**config.mk**
```make
export PLATFORM = asap7
export DESIGN_NAME = nios_system_gpio_pio_v2
export DESIGN_NICKNAME = d
export VERILOG_FILES = /design/src/rtl/nios_system_gpio_pio_v2.sv
export SDC_FILE = /design/constraint.sdc
export NUM_CORES = 1
export LEC_CHECK = 0
export BUFFER_PORTS_ARGS = -buffer_cell BUFx3_ASAP7_75t_R
export CAP_MARGIN = 20
export CELL_PAD_IN_SITES_DETAIL_PLACEMENT = 1
export CELL_PAD_IN_SITES_GLOBAL_PLACEMENT = 1
export CORE_MARGIN = 1
export CORE_UTILIZATION = 30
export CORNER = TC
export CTS_BUF_LIST = BUFx8_ASAP7_75t_R
export CTS_CLUSTER_SIZE = 8
export DETAILED_ROUTE_END_ITERATION = 8
export MAX_ROUTING_LAYER = M5
export PLACE_DENSITY = 0.59
export SETUP_SLACK_MARGIN = 10.0
export SYNTH_ARGS = -nofsm -noshare
export SYNTH_HDL_FRONTEND = slang
export SYNTH_SLANG_ARGS = --single-unit
export TNS_END_PERCENT = 10
```
**constraint.sdc**
```tcl
# times in ps, capacitances in fF
create_clock -name clk -period 2630 [get_ports clk]
set_input_delay 789 -clock clk [delete_from_list [all_inputs] [get_ports clk]]
set_output_delay 789 -clock clk [all_outputs]
set_load 2 [all_outputs]
```
**src/rtl/nios_system_gpio_pio_v2.sv**
```systemverilog
// nios_system_gpio_pio_v2
// Avalon-MM GPIO slave: WIDTH output bits with atomic set/clear/toggle,
// synchronised inputs and a maskable, registered interrupt.
// Build option GPIO_EDGE_CAPTURE_EN: when defined, the interrupt comes from
// per-bit rising/falling edge capture (EDGE/ETYPE registers). When undefined,
// the interrupt is level-sensitive on the synchronised inputs and EDGE/ETYPE
// read as zero.
module nios_system_gpio_pio_v2 #(
  parameter int unsigned WIDTH       = 32,
  parameter logic [31:0] RESET_VALUE = 32'h00018000,
  parameter int unsigned SYNC_STAGES = 2
) (
  input  logic             clk,
  input  logic             reset,
  input  logic [2:0]       address,
  input  logic             chipselect,
  input  logic             write_n,
  input  logic [31:0]      writedata,
  output logic [31:0]      readdata,
  input  logic [WIDTH-1:0] in_port,
  output logic [WIDTH-1:0] out_port,
  output logic             irq
);

  typedef enum logic [2:0] {
    A_DATA   = 3'd0,
    A_OUT    = 3'd1,
    A_MASK   = 3'd2,
    A_EDGE   = 3'd3,
    A_SET    = 3'd4,
    A_CLR    = 3'd5,
    A_ETYPE  = 3'd6,
    A_TOGGLE = 3'd7
  } reg_addr_e;

  localparam logic [WIDTH-1:0] LP_OUT_RST = RESET_VALUE[WIDTH-1:0];

  reg_addr_e                          w_addr;
  logic                               w_wr;
  logic [WIDTH-1:0]                   w_wd;
  logic [WIDTH-1:0]                   w_s;
  logic [WIDTH-1:0]                   w_src;
  logic [WIDTH-1:0]                   w_edge_rd;
  logic [WIDTH-1:0]                   w_etype_rd;
  logic [31:0]                        w_rd;

  logic [SYNC_STAGES-1:0][WIDTH-1:0]  r_sync;
  logic [WIDTH-1:0]                   r_out;
  logic [WIDTH-1:0]                   r_mask;
  logic [31:0]                        r_rd;
  logic                               r_irq;

  assign w_addr = reg_addr_e'(address);
  assign w_wr   = chipselect & ~write_n;
  assign w_wd   = writedata[WIDTH-1:0];
  assign w_s    = r_sync[SYNC_STAGES-1];

  // Input synchroniser chain; the last stage is the sampled pin value
  always_ff @(posedge clk or posedge reset) begin
    if (reset) begin
      r_sync <= '0;
    end else begin
      r_sync <= {r_sync[SYNC_STAGES-2:0], in_port};
    end
  end

  // Output register with direct, set, clear and toggle write ports
  always_ff @(posedge clk or posedge reset) begin
    if (reset) begin
      r_out <= LP_OUT_RST;
    end else if (w_wr) begin
      case (w_addr)
        A_DATA, A_OUT: r_out <= w_wd;
        A_SET:         r_out <= r_out | w_wd;
        A_CLR:         r_out <= r_out & ~w_wd;
        A_TOGGLE:      r_out <= r_out ^ w_wd;
        default:       ;
      endcase
    end
  end

  // Interrupt mask register
  always_ff @(posedge clk or posedge reset) begin
    if (reset) begin
      r_mask <= '0;
    end else if (w_wr && (w_addr == A_MASK)) begin
      r_mask <= w_wd;
    end
  end

`ifdef GPIO_EDGE_CAPTURE_EN
  localparam int unsigned ARM_CYCLES = SYNC_STAGES + 1;
  localparam int unsigned ARM_W      = $clog2(ARM_CYCLES + 1);

  logic [WIDTH-1:0] r_hist;
  logic [WIDTH-1:0] r_etype;
  logic [WIDTH-1:0] r_edge;
  logic [ARM_W-1:0] r_arm;
  logic             w_armed;
  logic [WIDTH-1:0] w_ev;
  logic [WIDTH-1:0] w_w1c;

  // Edges are ignored until the synchroniser and history flop have refilled
  // after reset, so pins already high at reset do not look like rising edges.
  assign w_armed = (r_arm == ARM_W'(ARM_CYCLES));
  assign w_ev    = w_armed ? ((w_s & ~r_hist & ~r_etype) | (~w_s & r_hist & r_etype))
                           : '0;
  assign w_w1c   = (w_wr && (w_addr == A_EDGE)) ? w_wd : '0;

  // Post-reset arming counter, saturates once armed
  always_ff @(posedge clk or posedge reset) begin
    if (reset) begin
      r_arm <= '0;
    end else if (!w_armed) begin
      r_arm <= r_arm + ARM_W'(1);
    end
  end

  // Edge history flop, one cycle behind the synchronised input
  always_ff @(posedge clk or posedge reset) begin
    if (reset) begin
      r_hist <= '0;
    end else begin
      r_hist <= w_s;
    end
  end

  // Per-bit edge polarity select
  always_ff @(posedge clk or posedge reset) begin
    if (reset) begin
      r_etype <= '0;
    end else if (w_wr && (w_addr == A_ETYPE)) begin
      r_etype <= w_wd;
    end
  end

  // Sticky edge capture; a new event beats a same-cycle write-1-to-clear
  always_ff @(posedge clk or posedge reset) begin
    if (reset) begin
      r_edge <= '0;
    end else begin
      r_edge <= (r_edge & ~w_w1c) | w_ev;
    end
  end

  assign w_src      = r_edge;
  assign w_edge_rd  = r_edge;
  assign w_etype_rd = r_etype;
`else
  assign w_src      = w_s;
  assign w_edge_rd  = '0;
  assign w_etype_rd = '0;
`endif

  // Read mux; unused upper bits stay zero
  always_comb begin
    w_rd = '0;
    case (w_addr)
      A_DATA:  w_rd[WIDTH-1:0] = w_s;
      A_OUT:   w_rd[WIDTH-1:0] = r_out;
      A_MASK:  w_rd[WIDTH-1:0] = r_mask;
      A_EDGE:  w_rd[WIDTH-1:0] = w_edge_rd;
      A_ETYPE: w_rd[WIDTH-1:0] = w_etype_rd;
      default: w_rd = '0;
    endcase
  end

  // Registered read data, refreshed every clock regardless of chipselect
  always_ff @(posedge clk or posedge reset) begin
    if (reset) begin
      r_rd <= '0;
    end else begin
      r_rd <= w_rd;
    end
  end

  // Registered interrupt request
  always_ff @(posedge clk or posedge reset) begin
    if (reset) begin
      r_irq <= 1'b0;
    end else begin
      r_irq <= |(w_src & r_mask);
    end
  end

  assign out_port = r_out;
  assign readdata = r_rd;
  assign irq      = r_irq;

endmodule

```
# Yosys cells after proc, flatten, opt, wreduce, memory -nomap -nowiden
# Cells that the tools add are included.
[classes]
n_eq_ne = 5
n_mux = 2
bitwise = 7
reduce_logical = 6
[ops]
columns = ["operator", "count"]
rows = [
  ["$pmux W32 S4", 1],
  ["$pmux W32 S3", 1],
  ["$and A32 B32 Y32", 2],
  ["$not A32 Y32", 1],
  ["$or A32 B32 Y32", 1],
  ["$reduce_or A32 Y1", 1],
  ["$xor A32 B32 Y32", 1],
  ["$eq A3 B3 Y1 const B", 3],
  ["$reduce_bool A4 Y1", 1],
  ["$eq A3 B1 Y1 const B", 1],
  ["$eq A3 B2 Y1 const B", 1],
  ["$logic_not A3 Y1", 1],
  ["$reduce_and A2 Y1", 1],
  ["$reduce_or A2 Y1", 1],
  ["$and A1 B1 Y1", 1],
  ["$logic_and A1 B1 Y1", 1],
  ["$not A1 Y1", 1],
]
[totals]
reg_bits = 161
inputBits = 71
elab_cells = 26

# Longest topological paths before layout
# Gate-level depths: netlist (run 1).
[depth]
depth_word = 4
ltp_mapped = 7
depth_no_buf = 4

# Worst setup path before layout (run 1)
# No wires, ideal clock.
[synth_path]
path_type = "input to register"
start = "input address[1]"
end = "register r_mask[10]"
setup_time_ps = 18.8
arrival_ps = 941.3
t_required_ps = 2611.2
setup_slack_ps = 1669.9
path_stages = 7
path_buffers = 3
path_cell_list = "BUFx6f INVx2 OR5x1 BUFx6f BUFx6f NAND2x1 OA21x2"
[synth_between]
elab_chain_len = 2
[synth_rtl]
columns = ["item", "line", "rtl"]
rows = [
  ["start: declaration", "15", "input logic [2:0] address,"],
  ["$eq A3 B2 Y1", "86", "end else if (w_wr && (w_addr == A_MASK)) begin"],
  ["$logic_and A1 B1 Y1", "86", ""],
  ["end signal: assignment", "87", "r_mask <= w_wd;"],
  ["end: declaration", "49", "logic [WIDTH-1:0] r_mask;"],
]
# Every way passes these cells.
# A chain may end at the register's enable or synchronous reset.

# Final worst setup path (run 1)
[layout_path]
start = "input address[1]"
end = "register r_mask[26]"
# The elaborated chain is that of the path after synthesis.

==> impl_metrics.yaml, run 1 <==
timing:
  min_period_over_period_pct: 42.0
  timing.clock.skew_ps: 5.09
  final-max-slew-violation-count: 0
  finalSetupViolations: 0
  worst_pin_slew_ps: 225
  fin_crit_ps: 1103
  achievable-frequency_mhz: 906
  report.final.hold_viol_count: 0
  setup_ws_ps: 1527
  rsz_0062_raised_after_global_routing: "no"
  slew_headroom_pct: 29.6
  totalNegativeSetupSlack_ps: 0
yosys:
  synthesis.area_per_instance_sq_um: 0.165
  synth_cells: 619
  synthDominantCellAreaShare_pct: 59.8
  synth-compound-area-share_pct: 22.8
  ys_top_cells_by_count: "161 x DFFASRHQNx1_ASAP7_75t_R, 100 x INVx1_ASAP7_75t_R, 65 x NAND2x1_ASAP7_75t_R"
  ys_top_cells_by_area: "DFFASRHQNx1_ASAP7_75t_R 60%, OA21x2_ASAP7_75t_R 6.3%, NAND2x1_ASAP7_75t_R 5.6%"
  synth_top_flop_cell: "DFFASRHQNx1_ASAP7_75t_R"
  largest_family_of_logic_cells_by_synthesized_area: "compound AO/OA/AOI/OAI gates"
  warning_count_from_the_yosys_run: 1
  most_common_cell_in_the_netlist: "DFFASRHQNx1_ASAP7_75t_R"
  synthXorXnorAreaFrac_pct: 0
  synth.lib_cells_used.distinct: 21
  synth_area_sq_um: 102
  synth_fa_ha_area_share_pct: 0
  seq_area_frac_synth_pct: 59.8
  asyncSetResetFlopFracSynth_pct: 100
  synth_simple_gate_area_share_pct: 9.10
  synth-seq-cells: 161
  netlist.top_cell.by_area: "DFFASRHQNx1_ASAP7_75t_R"
setup_path:
  cpPeakStageDelay_ps: 76
  crit_chain: "BUFx3 -> INVx2 -> OR5x1 -> BUFx3 -> NAND2x1 -> OA21x2"
  timing.critical_path.slowest_stage_cell: "INVx2_ASAP7_75t_R"
  worst_setup_path_end_kind: "flop"
  timing.critical_path.arrival_ps: 1147
  cp_common_cell: "BUFx3_ASAP7_75t_R"
  critical_path_required_ps: 2674
  r2r_slack_ps: 2441
  worst_path_buf_inv: 3
  rr_startpoint: "r_mask[17]"
  timing.setup.critical_path_class: "in -> reg"
  ff2ff_path_depth: 3
  regToRegEndpoint: "irq"
  path_delay_family: "buffers and inverters"
  critical_path.max_fanout: 64
  critical_path.startpoint_type: "input pin"
cells_and_area:
  antenna_cells_inserted: 0
  postLayoutCellArea_sq_um: 126
  filler_cells_inserted: 1956
  layout.core_utilization_pct: 37.2
  finalNetCount: 972
  area.growth.synth_to_final_pct: 23.3
  drive_above_1_share_pct: 29.8
global_route:
  grt_pass1_vias: 6402
  grt_util_m4_pct: 2.32
  residual_overflow_from_global_routing: 0
  grt-busiest-layer: "M2"
  use_m2_pct: 17.0
  maximum_number_of_pins_on_one_net_before_global_route_repair: 93
  gr-usage-m3_pct: 14.6
  grt.total_usage_pct: 9.66
  grt_first_pass_wirelength_um: 3750
clock_tree:
  cts_tree: "built"
  postCtsResizedCells: 0
  postCtsSetupBuffers: 0
  numCtsBuffers: 17
  cts-root-to-sink-buffers: 2
  worst_skew_pair.late_latency_ps: 65
  ctsRootBufferMaster: "BUFx8_ASAP7_75t_R"
  cts.reportedPaths.clkPinSlew_ps: 19
  hold_buffers: 0
  clock_sink_count: 161
  clock_tree.htree_level_count: 4
drt:
  drt_pre_antenna_iters: 4
  vias_per_cell: 6.52
  route.vias.total: 6849
  detailroute.wirelength.m4_um: 187
  drt_antenna_net_count: 0
  route.detailed.wl_per_inst_um: 2.38
  drtIter0Drc: 119
  drt-total-wl_um: 2500
  detail_route.drc_violations: 0
  wl_m3_um: 1210
  drt-m2-wl_um: 992
placed_design:
  routabilityCongestion: 0.581
  detailedPlacementHpwl_um: 1680
  number_of_buffers_inserted_by_port_buffering: 135
  pre_cts_ws_ps: 1469
  place_area_sq_um: 122
power_and_ir_drop:
  p_sw_share_pct: 32.9
  cellLeakagePower_nw: 78.7
  seq_power_share_pct: 45.7
  switching_power_mw: 0.0559
  largest_vdd_supply_drop_mv: 0.381
  intPower_mw: 0.114
  power-per-cell-area_mw_per_mm2: 1350
  clock_power_share_pct: 31.3
  power.combinational.fraction_pct: 23.0
floorplanning:
  die-width_um: 20.4
  die_area_sq_um: 418
  core_area_sq_um: 338
  floorplan.initialDensity_pct: 30.2
  floorplan.rows: 68
  fp.dieH_um: 20.4
  boundaryPins: 136
min_path:
  min_delay_path_depth: 1
  end_point_of_the_worst_hold_path: "w_s[8]"
  min_path_type: "reg -> reg"
  hold_path.startpoint: "r_sync[8]"
flow_run:
  drv.max_cap_violation_count: 0
outcome:
  status: "complete, no violations"
[logic make-up after synthesis]
kind of cell	after synthesis
AOI/OAI and AO/OA	210
DFF	161
and+or+nand+nor	105
other	1
buffers and inverters	142
[stage by stage]
stage	total power, mW	std cells	hold WS (ps)
global route	0.176	1050	43.0
floorplan	0.105	779	46.6
detailed placement	0.118	1018	47.2
finish	0.170	1050	43.1
CTS	0.171	1050	42.4
global placement	0.118	1018	47.2
[placed cells by master, fill, tap and decap left out]
cell type | synthesis | routed
AO32x1_ASAP7_75t_R | 32 | 32
INVx4_ASAP7_75t_R | 0 | 2
OA21x2_ASAP7_75t_R | 63 | 63
OAI22x1_ASAP7_75t_R | 17 | 17
BUFx8_ASAP7_75t_R | 0 | 17
INVx5_ASAP7_75t_R | 0 | 6
NOR2x1_ASAP7_75t_R | 31 | 31
INVx2_ASAP7_75t_R | 2 | 3
OA211x2_ASAP7_75t_R | 31 | 31
AO21x1_ASAP7_75t_R | 33 | 33
DFFASRHQNx1_ASAP7_75t_R | 161 | 161
TIEHIx1_ASAP7_75t_R | 1 | 161
AOI211x1_ASAP7_75t_R | 2 | 2
OR5x1_ASAP7_75t_R | 1 | 1
AND2x2_ASAP7_75t_R | 2 | 2
OR4x1_ASAP7_75t_R | 5 | 5
INVx1_ASAP7_75t_R | 100 | 102
NAND2x1_ASAP7_75t_R | 65 | 65
BUFx6f_ASAP7_75t_R | 6 | 1
INVx3_ASAP7_75t_R | 0 | 4
BUFx3_ASAP7_75t_R | 3 | 142
OAI21x1_ASAP7_75t_R | 32 | 32
OR2x2_ASAP7_75t_R | 1 | 1
[final cells by class]
class	count	area, sq um	share of cell area [%]
clock inverters	15	1.18	0.939
inverters	102	4.53	3.60
flip-flops and latches	161	61.0	48.5
multi-input cells	315	32.5	25.8
well taps	136	3.97	3.15
clock buffers	17	2.97	2.36
repair buffers	143	12.6	9.99
tie cells	161	7.04	5.60
[layer usage]
layer / vias up / part of all wire [%]
M3: 326 / 49
M2: 3968 / 40
M7: - / 0
M1: 2465 / -
M6: 0 / 0
M4: 90 / 7.5
M5: 0 / 4.2
[worst max-delay path by stage]
stage	end	from	cells past startpoint	slack, ps
after floorplan	out_port[15]	reset	1	1227
after global placement	r_mask[25]	address[1]	6	1474
after detailed placement	r_mask[25]	address[1]	6	1469
after CTS	r_mask[24]	address[1]	6	1538
after global routing	r_mask[27]	address[1]	6	1518
final	r_mask[26]	address[1]	6	1527
[power by group through the flow]
stage	Sequential (mW)	Combinational (mW)	Clock, mW
6_report	0.0776	0.0390	0.0531
5_1_grt	0.0781	0.0414	0.0562
4_1_cts	0.0776	0.0395	0.0540
3_5_place_dp	0.0791	0.0394	0
3_3_place_gp	0.0790	0.0391	0
2_1_floorplan	0.0782	0.0265	0
[state kept, by name (all words and copies together) (netlist names)]
name and cells:
readdata 32, out_port 32, r_mask 32, w_s 32, irq 1, r_sync 32
(Power assumes the default switching activity.)
==> run 2: changes to the inputs <==
- clock period: 2630 -> 1140 ps (I/O delays scaled with it)
==> run 2 against run 1 <==
Setup slack worse by 1100 ps. Highest routed layer unchanged. Non-clock buffer count stayed put. Clock-buffer cell count is 2 higher. Combinational power is 130% higher. Largest cell class unchanged.
==> impl_metrics.yaml, run 2 (synthesis results as in run 1) <==
power_and_ir_drop:
  largest_vdd_supply_drop_mv: 1.00
  p_total_mw: 0.389
  power-per-cell-area_mw_per_mm2: 3090
  cellLeakagePower_nw: 78.8
global_route:
  residual_overflow_from_global_routing: 0
  grt.total_usage_pct: 9.64
  grt_first_pass_wirelength_um: 3710
  grt_pass1_vias: 6445
  maximum_number_of_pins_on_one_net_before_global_route_repair: 93
timing:
  setup_ws_ps: 476
  report.final.hold_viol_count: 0
  slew_headroom_pct: 28.4
  achievable-frequency_mhz: 1510
  rsz_0062_raised_after_global_routing: "no"
  final.hold.worst_slack_ps: 43.3
  finalSetupViolations: 0
  fin_crit_ps: 664
  worst_pin_slew_ps: 229
  min_period_over_period_pct: 58.3
  totalNegativeSetupSlack_ps: 0
  final-max-slew-violation-count: 0
  timing.clock.skew_ps: 4.29
drt:
  drtIter0Drc: 193
  drt-total-wl_um: 2480
  vias_per_cell: 6.50
  route.vias.total: 6817
  drt_antenna_net_count: 0
  drt_pre_antenna_iters: 4
  detail_route.drc_violations: 0
  route.detailed.wl_per_inst_um: 2.37
floorplanning:
  die_area_sq_um: 418
  core_area_sq_um: 338
  floorplan.initialDensity_pct: 30.2
  floorplan.rows: 68
  fp.dieH_um: 20.4
  die-width_um: 20.4
  boundaryPins: 136
setup_path:
  critical_path_required_ps: 1183
  crit_chain: "BUFx3 -> INVx2 -> OR5x1 -> BUFx3 -> NAND2x1 -> OA21x2"
  worst_setup_path_end_kind: "flop"
  critical_path.startpoint_type: "input pin"
  cp_common_cell: "BUFx3_ASAP7_75t_R"
  timing.critical_path.slowest_stage_cell: "INVx2_ASAP7_75t_R"
  timing.critical_path.arrival_ps: 708
  cpPeakStageDelay_ps: 76
  timing.setup.critical_path_class: "in -> reg"
  path_delay_family: "buffers and inverters"
  worst_path_buf_inv: 3
  critical_path.max_fanout: 64
clock_tree:
  hold_buffers: 0
  cts.reportedPaths.clkPinSlew_ps: 17
  numCtsBuffers: 17
  worst_skew_pair.late_latency_ps: 65
  postCtsSetupBuffers: 0
  cts_tree: "built"
  ctsRootBufferMaster: "BUFx8_ASAP7_75t_R"
  postCtsResizedCells: 0
  cts-root-to-sink-buffers: 2
  clock_tree.htree_level_count: 4
  clock_sink_count: 161
cells_and_area:
  layout.cells.most_common_list: "161 x DFFASRHQNx1_ASAP7_75t_R, 161 x TIEHIx1_ASAP7_75t_R, 142 x BUFx3_ASAP7_75t_R, 101 x INVx1_ASAP7_75t_R, 65 x NAND2x1_ASAP7_75t_R"
  postLayoutCellArea_sq_um: 126
  antenna_cells_inserted: 0
  area.growth.synth_to_final_pct: 23.3
  finalNetCount: 972
  layout.core_utilization_pct: 37.2
  final-instance-count-excl-fill: 1049
  filler_cells_inserted: 1988
  drive_above_1_share_pct: 29.8
placed_design:
  place_area_sq_um: 122
  pre_cts_ws_ps: 429
  dp_cells: 1018
  detailedPlacementHpwl_um: 1680
  routabilityCongestion: 0.575
  number_of_buffers_inserted_by_port_buffering: 135
min_path:
  min_path_type: "reg -> reg"
flow_run:
  drv.max_cap_violation_count: 0
outcome:
  status: "complete, no violations"
-- run 2: power breakdown --
part | switching [mW] | total (mW) | internal (mW)
Sequential | 0.0176 | 0.179 | 0.161
Combinational | 0.0449 | 0.0897 | 0.0448
Clock | 0.0606 | 0.120 | 0.0599
-- run 2: layout make-up --
cell class | instances | area, sq um | area share [%]
clock buffer | 19 | 3.32 | 2.64
timing repair buffer | 143 | 12.6 | 9.99
tie | 161 | 7.04 | 5.60
clock inverter | 12 | 0.831 | 0.661
multi-input combinational | 315 | 32.5 | 25.8
inverter | 102 | 4.53 | 3.60
tap | 136 | 3.97 | 3.15
sequential | 161 | 61.0 | 48.5
-- run 2: worst paths after layout --
| path | from | endpoint | slack (ps) | cells past startpoint |
|---|---|---|---|---|
| worst max-delay path | address[1] | r_mask[24] | 476 | 6 |
| worst min-delay path | r_sync[8] | w_s[8] | 43 | 1 |
| max in group asynchronous | reset | out_port[16] | 619 | 3 |
| worst max register to register | r_mask[17] | irq | 956 | 3 |
| min in group asynchronous | reset | out_port[1] | 308 | 2 |
| worst min register to register | r_sync[8] | w_s[8] | 43 | 1 |
-- run 2: per-layer routing --
layer  up-vias  wire [um]  global-route usage [%]
M1        2464          -                       -
M2        3919       1010                    17.1
M3         342       1180                    14.1
M4          92        185                    2.56
M5           0        114                    2.80
M6           0          0                       -
M7           -          0                       -
-- run 2: worst register-to-register path: stages, from the launching register on --
cell and delay [ps]:
DFFASRHQNx1_ASAP7_75t_R 72, OAI22x1_ASAP7_75t_R 27, OR4x1_ASAP7_75t_R 42, OR4x1_ASAP7_75t_R 38
==> run 3: changes to the inputs <==
- clock period: 1140 -> 670 ps (I/O delays scaled with it)
==> run 3 against run 2 <==
Routed wire length up 2.3%. Critical path depth down 2. Register-to-register slack worse by 470 ps. Critical path type unchanged.
==> impl_metrics.yaml, run 3 (synthesis results as in run 1) <==
outcome:
  status: "complete, no violations"
clock_tree:
  numCtsBuffers: 17
  clock_tree.htree_level_count: 4
  hold_buffers: 0
  ctsRootBufferMaster: "BUFx8_ASAP7_75t_R"
  cts_tree: "built"
  cts.reportedPaths.clkPinSlew_ps: 20
  cts-root-to-sink-buffers: 2
  postCtsResizedCells: 0
  worst_skew_pair.late_latency_ps: 66
  postCtsSetupBuffers: 0
  clock_sink_count: 161
timing:
  min_period_over_period_pct: 66.5
  totalNegativeSetupSlack_ps: 0
  slew_headroom_pct: 20.3
  rsz_0062_raised_after_global_routing: "no"
  timing.clock.skew_ps: 4.94
  report.final.hold_viol_count: 0
  finalSetupViolations: 0
  worst_pin_slew_ps: 255
  fin_crit_ps: 446
  achievable-frequency_mhz: 2240
  final-max-slew-violation-count: 0
setup_path:
  cp-startpoint: "address[1]"
  critical_path.max_fanout: 37
  crit_chain: "BUFx3 -> AOI211x1 -> BUFx3 -> AO32x1"
  timing.setup.critical_path_class: "in -> reg"
  critical_path_required_ps: 726
  worst_setup_path_end_kind: "flop"
  timing.critical_path.arrival_ps: 502
  timing.critical_path.slowest_stage_cell: "AOI211x1_ASAP7_75t_R"
  rr_startpoint: "r_mask[14]"
  critical_path.startpoint_type: "input pin"
  cp_common_cell: "BUFx3_ASAP7_75t_R"
  cpPeakStageDelay_ps: 136
cells_and_area:
  final-instance-count-excl-fill: 1053
  finalNetCount: 975
  filler_cells_inserted: 1928
  area.growth.synth_to_final_pct: 23.9
  layout.core_utilization_pct: 37.4
  layout.cells.most_common_list: "161 x DFFASRHQNx1_ASAP7_75t_R, 161 x TIEHIx1_ASAP7_75t_R, 146 x BUFx3_ASAP7_75t_R, 100 x INVx1_ASAP7_75t_R, 65 x NAND2x1_ASAP7_75t_R"
  drive_above_1_share_pct: 30.2
  antenna_cells_inserted: 0
min_path:
  min_path_type: "reg -> reg"
  hold_path.startpoint: "r_sync[22]"
floorplanning:
  die_area_sq_um: 418
  die-width_um: 20.4
  boundaryPins: 136
  floorplan.initialDensity_pct: 30.2
  fp.dieH_um: 20.4
  core_area_sq_um: 338
  floorplan.rows: 68
drt:
  vias_per_cell: 6.52
  route.detailed.wl_per_inst_um: 2.41
  drt_antenna_net_count: 0
  drt-total-wl_um: 2540
  drt_pre_antenna_iters: 4
  route.vias.total: 6869
  detail_route.drc_violations: 0
  drtIter0Drc: 155
power_and_ir_drop:
  power-per-cell-area_mw_per_mm2: 5310
  largest_vdd_supply_drop_mv: 1.58
  cellLeakagePower_nw: 79.3
placed_design:
  dp_cells: 1021
  detailedPlacementHpwl_um: 1730
  routabilityCongestion: 0.577
  number_of_buffers_inserted_by_port_buffering: 135
flow_run:
  drv.max_cap_violation_count: 0
global_route:
  residual_overflow_from_global_routing: 0
  grt_pass1_vias: 6537
  grt_first_pass_wirelength_um: 3780
  maximum_number_of_pins_on_one_net_before_global_route_repair: 99
  grt.total_usage_pct: 9.88
run 3: critical path: cells and delay by family:
family | cells | cell delay (ps)
buffers and inverters | 2 | 121
AO/OA/AOI/OAI | 2 | 171
run 3: layout make-up:
type                    count  area [sq um]  share of cell area (%)
repair buffers            146          12.8                    10.1
clock inverters            15          1.57                    1.25
flip-flops and latches    161          61.0                    48.3
clock buffers              17          2.97                    2.35
well taps                 136          3.97                    3.14
inverters                 102          4.55                    3.60
tie cells                 161          7.04                    5.57
multi-input cells         315          32.5                    25.7
run 3: final timing paths:
check	slack (ps)	cells past startpoint	to
worst max-delay path	224	4	out_port[0]
worst min-delay path	42	1	w_s[22]
worst max register to register	482	3	irq
worst min register to register	42	1	w_s[22]
max in group asynchronous	362	3	readdata[29]
min in group asynchronous	159	2	w_s[22]
run 3: stage by stage:
step	area, sq um	hold WS [ps]	setup WS [ps]	total power [mW]
floorplan	109	46.6	161	0.410
global placement	122	47.0	168	0.464
detailed placement	122	47.3	166	0.466
CTS	126	43.3	234	0.679
global route	126	44.1	221	0.697
finish	126	42.0	224	0.672
run 3: power by group:
group | switching (mW) | total [mW] | leakage, nW | internal (mW)
logic | 0.0772 | 0.154 | 45.1 | 0.0765
clock network | 0.117 | 0.214 | 5.68 | 0.0974
registers | 0.0299 | 0.304 | 28.6 | 0.274
run 3: layer usage:
layer,routed length [um],global-route usage (%),up-vias
M7,0,-,-
M6,0,-,0
M5,110,2.60,0
M4,199,2.85,90
M3,1210,14.7,330
M2,1030,17.1,3978
M1,-,-,2471
